File: config.mk
export PLATFORM = asap7
export DESIGN_NAME = rr_arbiter4
export DESIGN_NICKNAME = d
export VERILOG_FILES = /design/src/rtl/rr_arbiter4.sv
export SDC_FILE = /design/constraint.sdc
export NUM_CORES = 1
export LEC_CHECK = 0
export ABC_AREA = 1
export BUFFER_PORTS_ARGS = -buffer_cell BUFx2_ASAP7_75t_R
export CAP_MARGIN = 20
export CORE_AREA = 1.2 1.2 5.5 5.7
export CORNER = TC
export CTS_CLUSTER_SIZE = 30
export DETAILED_ROUTE_END_ITERATION = 8
export DIE_AREA = 0 0 6.7 6.9
export PLACE_DENSITY = 0.78
export SYNTH_ARGS = -nofsm -noshare
export SYNTH_HDL_FRONTEND = slang
export SYNTH_SLANG_ARGS = --single-unit
File: constraint.sdc
# times in ps, capacitances in fF
create_clock -name clk -period 320 [get_ports clk]
set_clock_uncertainty 20 [all_clocks]
set_input_delay 64 -clock clk [delete_from_list [all_inputs] [get_ports clk]]
set_output_delay 64 -clock clk [all_outputs]
set_load 2 [all_outputs]
File: src/rtl/rr_arbiter4.sv
// Four-channel round-robin arbiter producing a registered index/enable pair for a 2-to-4 decoder.
// Optional grant timeout is compiled in with `define RR_ARB_TIMEOUT_EN.
module rr_arbiter4 #(
    parameter int HOLD_MAX = 8
) (
    input  logic       clk,
    input  logic       rst,
    input  logic [3:0] req,
    input  logic       done,
    output logic [1:0] A,
    output logic       EN,
    output logic       tmo
);

    typedef enum logic [1:0] {
        S_IDLE  = 2'd0,
        S_GRANT = 2'd1,
        S_GAP   = 2'd2
    } state_t;

    state_t     state_q, state_d;
    logic [1:0] ptr_q, ptr_d;
    logic [1:0] a_q, a_d;
    logic       en_q, en_d;
    logic       tmo_q, tmo_d;
    logic [2:0] win_s;
    logic       release_s;
    logic       timeout_s;

`ifdef RR_ARB_TIMEOUT_EN
    localparam int CW = (HOLD_MAX > 2) ? $clog2(HOLD_MAX) : 1;
    localparam logic [CW-1:0] CNT_MAX = CW'(HOLD_MAX - 1);
    logic [CW-1:0] cnt_q, cnt_d;
`endif

    // Returns {found, index} of the first requester at or after the pointer, wrapping mod 4.
    function automatic logic [2:0] pick_winner(input logic [3:0] r, input logic [1:0] p);
        logic [1:0] k;
        logic [2:0] res;
        res = 3'b000;
        for (int i = 3; i >= 0; i--) begin
            k = p + 2'(i);
            if (r[k]) begin
                res = {1'b1, k};
            end else begin
                res = res;
            end
        end
        return res;
    endfunction

    assign win_s = pick_winner(req, ptr_q);

`ifdef RR_ARB_TIMEOUT_EN
    assign timeout_s = (cnt_q == CNT_MAX);
`else
    assign timeout_s = 1'b0;
`endif

    assign release_s = done | ~req[a_q] | timeout_s;

    // Next-state and next-output computation.
    always_comb begin
        state_d = state_q;
        ptr_d   = ptr_q;
        a_d     = a_q;
        en_d    = en_q;
        tmo_d   = 1'b0;
`ifdef RR_ARB_TIMEOUT_EN
        cnt_d   = cnt_q;
`endif
        case (state_q)
            S_IDLE: begin
                if (win_s[2]) begin
                    a_d     = win_s[1:0];
                    en_d    = 1'b1;
                    state_d = S_GRANT;
`ifdef RR_ARB_TIMEOUT_EN
                    cnt_d   = '0;
`endif
                end else begin
                    en_d = 1'b0;
                end
            end
            S_GRANT: begin
                if (release_s) begin
                    en_d    = 1'b0;
                    ptr_d   = a_q + 2'd1;
                    state_d = S_GAP;
                    // Timeout is only reported when neither done nor withdrawal also ended tenure.
                    tmo_d   = timeout_s & ~done & req[a_q];
                end else begin
                    en_d = 1'b1;
`ifdef RR_ARB_TIMEOUT_EN
                    if (cnt_q != CNT_MAX) begin
                        cnt_d = cnt_q + CW'(1);
                    end else begin
                        cnt_d = cnt_q;
                    end
`endif
                end
            end
            S_GAP: begin
                en_d    = 1'b0;
                state_d = S_IDLE;
            end
            default: begin
                en_d    = 1'b0;
                state_d = S_IDLE;
            end
        endcase
    end

    // State and output registers with asynchronous reset.
    always_ff @(posedge clk or posedge rst) begin
        if (rst) begin
            state_q <= S_IDLE;
            ptr_q   <= 2'd0;
            a_q     <= 2'd0;
            en_q    <= 1'b0;
            tmo_q   <= 1'b0;
`ifdef RR_ARB_TIMEOUT_EN
            cnt_q   <= '0;
`endif
        end else begin
            state_q <= state_d;
            ptr_q   <= ptr_d;
            a_q     <= a_d;
            en_q    <= en_d;
            tmo_q   <= tmo_d;
`ifdef RR_ARB_TIMEOUT_EN
            cnt_q   <= cnt_d;
`endif
        end
    end

    assign A   = a_q;
    assign EN  = en_q;
    assign tmo = tmo_q;

endmodule
==> qor.yml, run 1 <==
clock_tree:
  hold_buffers: 0
  cts_sinks: 7
  cts_resized: 0
  path_clk_slew_ps: 18
  clkLatencyLatePin_ps: 38
  cts_tree: "done"
  cts_setup_buffers: 0
  clk_path_buf_depth: 2
  htreeDepth: 1
  clock-root-buffer: "BUFx2"
  cts_buffers: 3
setup_path:
  startpoint: "ptr_q[0]"
  crit_path_end_kind: "flip-flop"
  cp.arrival_ps: 269
  crit_chain: "BUFx3 -> NOR2x1 -> NOR2x1 -> AND2x4 -> AOI21x1 -> OAI21x1 -> OAI21x1"
  rr_startpoint: "ptr_q[0]"
  crit_fanout: 10
  crit_type: "flip-flop to flip-flop"
  required_ps: 320
  slowest_stage: "DFFASRHQNx1"
  critPathMaxStageDelay_ps: 65
  startpoint_type: "flip-flop"
logic_synthesis:
  synth_compound_gate_area_share: 0.248
  ys_seq_elements: 7
  synth_xor_area_frac: 0.0497
  synthSimpleGateAreaFrac: 0.300
  synth_area_leaders: "DFFASRHQNx1 (27%), OAI21x1 (11%), NAND2x1 (9.0%)"
  synthAdderAreaFrac: 0
  synth.distinct_cells: 22
  yosysTopAreaCell: "DFFASRHQNx1"
  netlist_area_sq_um: 9.68
  ys.warnings.count: 1
  ys_async_sr_fraction: 1.00
  netlist.area_leader.share: 0.274
  yosysSeqAreaShare: 0.274
  synth_comb_area_leader: "simple AND/OR/NAND/NOR gates"
  postSynthAreaPerCell_sq_um: 0.123
  synthTopCellsByCount: "INVx1 (11), NAND2x1 (10), NOR2x1 (9), OAI21x1 (9), DFFASRHQNx1 (7)"
  synthCells: 79
  yosysMostFrequentCell: "INVx1"
  synth_ff_type: "DFFASRHQNx1"
layout:
  fin_util: 0.639
  fill_cells: 85
  fin_area_sq_um: 11.6
  drive_above_1_share: 0.333
  fin_cells: 128
  syn2layout_area_growth_pct: 20.2
  final_net_count: 104
  diodes: 0
timing:
  rsz0062_at_grt: "no"
  timing.fmax_mhz: 3720
  setup_tns_ps: 0
  layout_min_cycle_time_ps: 269
  hold_viol: 0
  tightest_slew_ps: 70.8
  slew_viol_final: 0
  finalCritPeriodShare: 0.840
  setup_violations: 0
  setup_ws_ps: 51.1
  relSlewSlack: 0.779
routing:
  ant_nets: 0
  wl_per_cell_microns: 1.20
  first_pass_iters: 3
  drt-total-wl_microns: 153
  wl_m2_microns: 55
  m4_length_microns: 12
  drc: 0
  num_vias: 627
  m3_wirelength_microns: 79
  dr.first_iter.drc_count: 10
  vias_per_cell: 4.90
pwr:
  vdd_ir_drop_max_mv: 6.90
  cellLeakagePower_uw: 0.00714
  power.density_nw_per_um2: 23900
flow_run:
  cap_violations: 0
global_route:
  overflow: 0
  grtUsageTotal: 0.0468
  grt_pass1_wl_microns: 270
  grt_start_max_net_pins: 11
  grt_pass1_vias: 639
die:
  num_rows: 16
  die_y_microns: 6.90
  dieArea_sq_um: 46.2
  io_pins: 11
  start_util: 0.532
  die_w_microns: 6.70
  core-area_sq_um: 18.2
place:
  gp_congestion: 0.502
  dp_slack_ps: 48.0
  place_inst: 124
  port-buffer-count: 9
  placed_area_sq_um: 11.2
  hpwl_microns: 138
worst_hold_path:
  hold_path_class: "input pin to asynchronous set/reset pin"
run_status:
  outcome: "finished clean"
[flip-flops by register name (all words and copies together), names as in the netlist]
signal,flops
state_q,2
ptr_q,2
EN,1
A,2
[through the flow]
stage | power (uW) | hold slack [ps]
after global routing | 290 | 14.2
after CTS | 279 | 14.3
after floorplan | 233 | 37.6
after detailed placement | 246 | 58.0
final | 278 | 14.1
after global placement | 243 | 56.9
[cell usage in the layout (no fill, tap or decap)]
master       count
AOI211x1         1
AOI21x1          6
XNOR2x2          1
DFFASRHQNx1      7
TIEHIx1          7
OAI21x1          9
AO22x1           1
OA21x2           2
TIELOx1          1
INVx2            3
BUFx2           12
INVx1           11
INVx4            1
AND2x4           3
BUFx10           1
NAND3x1          1
AND2x2           4
XOR2x2           2
BUFx3            1
OAI22x1          1
NAND2x2          2
NAND2x1         10
NOR2x1           9
[cell families after synthesis]
group,count (synthesis)
compound gates,20
simple gates,29
xor+xnor,3
flops,7
buf+inv,18
other cells,2
[final cells by class]
cell class | count | area, sq um | share of cell area
flip-flops and latches | 7 | 2.65 | 0.228
tie cells | 8 | 0.350 | 0.0301
inverters | 15 | 0.744 | 0.0639
clock buffers | 4 | 0.423 | 0.0363
multi-input cells | 52 | 5.79 | 0.497
repair buffers | 10 | 0.744 | 0.0639
well taps | 32 | 0.933 | 0.0802
[critical path: cells and delay by family, from the launching register on]
kind	cells	cell delay, ps
buffers and inverters	1	38
AOI/OAI and AO/OA	3	68
DFF	1	65
and+or+nand+nor	3	60
[power breakdown]
group	total, uW	internal [uW]	switching [uW]	leakage, uW
clock	33.2	22.6	10.6	0.000512
sequential	61.4	45.1	16.3	0.00120
combinational	183	77.5	106	0.00543
total	278	145	132	0.00714
[metal layers]
layer,part of all wire,global-route usage,vias to the layer above
M6,0,0,0
M5,0.039,0.0190,0
M1,-,-,266
M7,0,0,-
M4,0.078,0.0226,8
M3,0.52,0.0920,26
M2,0.36,0.0953,327
[worst paths after layout]
kind / end / slack, ps / depth (start not counted)
min in group clk: state_q[0] / 37 / 4
hold / removal: state_q[0] / 14 / 2
setup / recovery: A[0] / 51 / 7
max in group asynchronous: EN / 247 / 2
hold reg to reg: A[1] / 58 / 1
setup reg to reg: A[0] / 51 / 7
Power figures use the tool's default switching activity.
==> run 2: changes to the inputs <==
--- a/config.mk
+++ b/config.mk
@@ -8,12 +8,12 @@
 export ABC_AREA = 1
 export BUFFER_PORTS_ARGS = -buffer_cell BUFx2_ASAP7_75t_R
 export CAP_MARGIN = 20
-export CORE_AREA = 1.2 1.2 5.5 5.7
+export CORE_AREA = 1.2 1.2 5.8 6
 export CORNER = TC
 export CTS_CLUSTER_SIZE = 30
 export DETAILED_ROUTE_END_ITERATION = 8
-export DIE_AREA = 0 0 6.7 6.9
-export PLACE_DENSITY = 0.78
+export DIE_AREA = 0 0 7 7.2
+export PLACE_DENSITY = 0.72
 export SYNTH_ARGS = -nofsm -noshare
 export SYNTH_HDL_FRONTEND = slang
 export SYNTH_SLANG_ARGS = --single-unit
==> constraint.sdc (replaced) <==
# times in ps, capacitances in fF
create_clock -name clk -period 242 [get_ports clk]
set_clock_uncertainty 20 [all_clocks]
set_input_delay 48.4 -clock clk [delete_from_list [all_inputs] [get_ports clk]]
set_output_delay 48.4 -clock clk [all_outputs]
set_load 2 [all_outputs]
==> run 2 against run 1 <==
Compared with the run above: the run now ends with setup timing unresolved; non-clock buffer count grew 28; first-iteration DRC count increased by 40%; sequential cell count did not move; core utilization increased by 5.6 points; global-route usage up 0.56 points; final cell count grew 23%; combinational power increased by 85%; worst hold slack worse by 0.40 ps; total power increased by 66%; sequential share of layout area down 4.5 points; critical path depth up 2; register-to-register slack worse by 76 ps.
==> qor.yml, run 2 (synthesis gave the netlist of run 1 again) <==
global_route:
  grt_pass1_wl_microns: 331
  grt_pass1_vias: 754
  grtUsageTotal: 0.0523
  overflow: 0
  grt_start_max_net_pins: 8
routing:
  vias_per_cell: 4.84
  dr.first_iter.drc_count: 14
  drt-total-wl_microns: 185
  m3_wirelength_microns: 91
  drc: 0
  num_vias: 764
  wl_m2_microns: 70
  ant_nets: 0
  wl_per_cell_microns: 1.17
  m4_length_microns: 15
  first_pass_iters: 2
timing:
  layout_min_cycle_time_ps: 266
  relSlewSlack: 0.810
  slew_viol_final: 0
  setup_violations: 4
  timing.fmax_mhz: 3750
  setup_tns_ps: -71.8
  rsz0062_at_grt: "yes"
  setup_ws_ps: -24.4
  finalCritPeriodShare: 1.10
  tightest_slew_ps: 60.8
  hold_viol: 0
clock_tree:
  cts_resized: 0
  path_clk_slew_ps: 19
  cts_tree: "done"
  clk_path_buf_depth: 2
  htreeDepth: 1
  clock-root-buffer: "BUFx2"
  cts_buffers: 3
  cts_sinks: 7
  clkLatencyLatePin_ps: 39
pwr:
  cellLeakagePower_uw: 0.0108
  power.density_nw_per_um2: 31700
  power_uw: 459
  vdd_ir_drop_max_mv: 9.61
die:
  die_w_microns: 7
  io_pins: 11
  dieArea_sq_um: 50.4
  start_util: 0.465
  num_rows: 17
  die_y_microns: 7.20
  core-area_sq_um: 20.8
setup_path:
  crit_chain: "BUFx6f -> BUFx6f -> NOR2x2 -> BUFx3 -> OAI21x1 -> NAND2x1 -> AOI21x1 -> AND2x2 -> OAI21x1"
  crit_path_end_kind: "flip-flop"
  crit_type: "flip-flop to flip-flop"
  slowest_stage: "DFFASRHQNx1"
  startpoint_type: "flip-flop"
  cp.arrival_ps: 266
  required_ps: 242
  critPathMaxStageDelay_ps: 66
  crit_fanout: 7
place:
  place_inst: 149
  gp_congestion: 0.507
  dp_slack_ps: -24.0
  hpwl_microns: 155
  placed_area_sq_um: 13.5
  port-buffer-count: 9
layout:
  multiInputGateArea_sq_um: 5.96
  drive_above_1_share: 0.508
  fill_cells: 122
  layout_common_cells: "BUFx3 (25), BUFx2 (13), INVx1 (11)"
  fin_area_sq_um: 14.5
  final_net_count: 132
  seqCellArea_sq_um: 2.65
  final_common_cell: "BUFx3"
  fin_cells: 158
  syn2layout_area_growth_pct: 49.5
  diodes: 0
run_status:
  outcome: "complete, but fails checks"
  violations: "setup timing"
flow_run:
  cap_violations: 0
worst_hold_path:
  hold_path_class: "input pin to asynchronous set/reset pin"
-- run 2: changes by cell type in the layout (fill, tap and decap cells not counted) --
cell | previous run | this run
BUFx6f | 0 | 3
NOR2x1 | 9 | 6
BUFx2 | 12 | 13
NOR2x2 | 0 | 3
BUFx3 | 1 | 25
-- run 2: repair_timing --
action / CTS / global route
setup endpoints to repair: 4 / 5
hold buffers: 1 / 0
endpoints found under the hold margin: 6 / 0
setup buffers: 3 / 1
pin swaps: 3 / 4
-- run 2: layout make-up --
class,instances,area share
inverters,15,0.0514
tie cells,8,0.0242
repair buffers,38,0.232
flip-flops and latches,7,0.183
clock buffers,4,0.0292
multi-input cells,52,0.412
well taps,34,0.0685
-- run 2: worst max-delay path, delay by kind of cell, from the launching register on --
kind | cells | cell delay (ps)
AOI/OAI and AO/OA | 3 | 37
DFF | 1 | 66
and+or+nand+nor | 3 | 54
buffers and inverters | 3 | 68
-- run 2: layer usage --
| layer | share of wire | track usage |
|---|---|---|
| M2 | 0.38 | 0.111 |
| M3 | 0.49 | 0.104 |
| M4 | 0.081 | 0.0295 |
| M5 | 0.038 | 0.0104 |
| M6 | 0 | 0 |
| M7 | 0 | 0 |
-- run 2: final timing paths --
path / slack, ps / cells past startpoint / start / end
setup / recovery: -24 / 9 / ptr_q[0] / A[0]
hold / removal: 14 / 3 / rst / state_q[1]
setup reg to reg: -24 / 9 / ptr_q[0] / A[0]
hold reg to reg: 60 / 2 / ptr_q[0] / ptr_q[0]
max in group asynchronous: 169 / 3 / rst / A[0]
min in group clk: 35 / 5 / done / ptr_q[1]
-- run 2: power by group --
part           switching (uW)  internal, uW  total (uW)
registers                15.6          59.5        75.1
clock network            15.0          29.9        44.9
logic                     168           172         339
-- run 2: through the flow --
stage                     hold WS [ps]   util
after floorplan                   22.0      -
after global placement            43.0  0.649
after detailed placement          43.1  0.649
after CTS                         14.7  0.691
after global routing              16.2  0.695
final                             13.7  0.695
==> run 3: changes to the inputs <==
==> constraint.sdc (replaced) <==
# times in ps, capacitances in fF
create_clock -name clk -period 235 [get_ports clk]
set_clock_uncertainty 20 [all_clocks]
set_input_delay 70.5 -clock clk [delete_from_list [all_inputs] [get_ports clk]]
set_output_delay 70.5 -clock clk [all_outputs]
set_load 2 [all_outputs]
==> run 3 against run 2 <==
Compared with the run above: the flow still finishes with violations (setup timing); non-clock buffer count decreased by 3; critical path depth is 1 lower; clock-buffer cell count stayed put; register-to-register slack got worse by 2 ps; worst hold slack gained 7.3 ps; sequential power grew 3.3%; via count grew 1.8%; routed wire length down 2.7%; final cell count down 1.9%; core utilization is 1.1 points lower; maximum frequency grew 2.0%; critical endpoint unchanged; highest routed layer unchanged.
==> qor.yml, run 3 (synthesis gave the netlist of run 1 again) <==
pwr:
  power.share.combinational: 0.769
  power.density_nw_per_um2: 32700
  seq_power_share: 0.166
  internal-power_uw: 262
  clkPwrFrac: 0.065
  power.switching_uw: 205
  cellLeakagePower_uw: 0.0105
  vdd_ir_drop_max_mv: 9.83
  switching_share: 0.439
timing:
  rsz0062_at_grt: "yes"
  tightest_slew_ps: 56.9
  timing.fmax_mhz: 3830
  slew_viol_final: 0
  setup_ws_ps: -26.2
  relSlewSlack: 0.822
  layout_min_cycle_time_ps: 261
  setup_violations: 5
  finalCritPeriodShare: 1.11
  hold_viol: 0
clock_tree:
  cts_sinks: 7
  clock-root-buffer: "BUFx2"
  clk_path_buf_depth: 2
  cts_tree: "done"
  htreeDepth: 1
  clkLatencyLatePin_ps: 37
  path_clk_slew_ps: 16
  cts_buffers: 3
  hold_buffers: 0
routing:
  dr.first_iter.drc_count: 8
  vias_per_cell: 5.02
  num_vias: 778
  maxUsedRoutingLayer: "M5"
  ant_nets: 0
  drt-total-wl_microns: 180
  first_pass_iters: 2
  m4_length_microns: 11
  drc: 0
  m3_wirelength_microns: 93
  wl_per_cell_microns: 1.16
  wl_m2_microns: 68
run_status:
  violations: "setup timing"
  outcome: "complete, but fails checks"
die:
  io_pins: 11
  core-area_sq_um: 20.8
  die_y_microns: 7.20
  num_rows: 17
  start_util: 0.465
  dieArea_sq_um: 50.4
  die_w_microns: 7
place:
  gp_congestion: 0.496
  dp_slack_ps: -31.5
  hpwl_microns: 152
  port-buffer-count: 9
  placed_area_sq_um: 13.5
setup_path:
  crit_path_end_kind: "flip-flop"
  required_ps: 236
  startpoint_type: "flip-flop"
  crit_fanout: 8
  crit_type: "flip-flop to flip-flop"
  cp.arrival_ps: 262
layout:
  fin_area_sq_um: 14.3
  diodes: 0
  final_net_count: 129
  final_common_cell: "BUFx3"
  syn2layout_area_growth_pct: 47.3
  layout_common_cells: "BUFx3 (24), INVx1 (11), BUFx2 (11)"
  drive_above_1_share: 0.496
worst_hold_path:
  hold_path_class: "input pin to asynchronous set/reset pin"
global_route:
  overflow: 0
  grt_pass1_vias: 813
  grt_pass1_wl_microns: 312
  grt_start_max_net_pins: 9
  grtUsageTotal: 0.0473
flow_run:
  cap_violations: 0
[run 3: worst max-delay path, stage by stage, from the launching register on]
cell and delay, ps:
DFFASRHQNx1 60, BUFx6f 28, BUFx6f 21, XNOR2x2 31, OAI21x1 15, NAND2x1 17, AOI21x1 15, AND2x2 24
OAI21x1 12
[run 3: path summary, 6_finish.rpt]
kind / start / endpoint / slack, ps / cells after the start
max: ptr_q[0] / A[0] / -26 / 8
min: rst / A[0] / 21 / 2
max reg2reg: ptr_q[0] / A[0] / -26 / 8
min reg2reg: A[1] / A[1] / 70 / 2
max in group asynchronous: rst / state_q[0] / 158 / 2
min in group clk: done / ptr_q[0] / 59 / 5
[run 3: routing by layer]
metal,GRT usage,vias up
M1,-,316
M2,0.0940,420
M3,0.104,31
M4,0.0197,11
M5,0.0112,0
M6,0,0
M7,0,-
[run 3: power by group through the flow]
| stage | Clock (uW) | Sequential (uW) | Combinational [uW] |
|---|---|---|---|
| 3_3_place_gp | 0 | 78.8 | 329 |
| 3_5_place_dp | 0 | 79.4 | 332 |
| 6_report | 30.3 | 77.6 | 359 |
| 2_1_floorplan | 0 | 76.7 | 243 |
| 4_1_cts | 30.3 | 78.1 | 354 |
| 5_1_grt | 31.2 | 79.1 | 376 |
[run 3: area by class of cell]
type,instances,area (sq um)
fillers,115,6.56
multi-input cells,52,6.02
repair buffers,35,3.19
flip-flops and latches,7,2.65
well taps,34,0.991
inverters,15,0.758
tie cells,8,0.350
clock buffers,4,0.292
[run 3: what timing repair did]
item | in CTS | in global routing
endpoints found under the setup margin | 6 | 8
pin swaps | 4 | 8
resized for setup | 3 | 3
setup buffers | 4 | 0
[run 3: stage by stage]
step	utilization	power (uW)	std cells	hold WS, ps	setup TNS [ps]
after global routing	0.685	486	155	23.1	-134
after global placement	0.646	407	147	63.9	-153
final	0.685	467	155	21.0	-90.5
after floorplan	-	320	85	44.1	-74.0
after CTS	0.681	462	155	22.5	-89.6
after detailed placement	0.646	412	147	63.9	-171
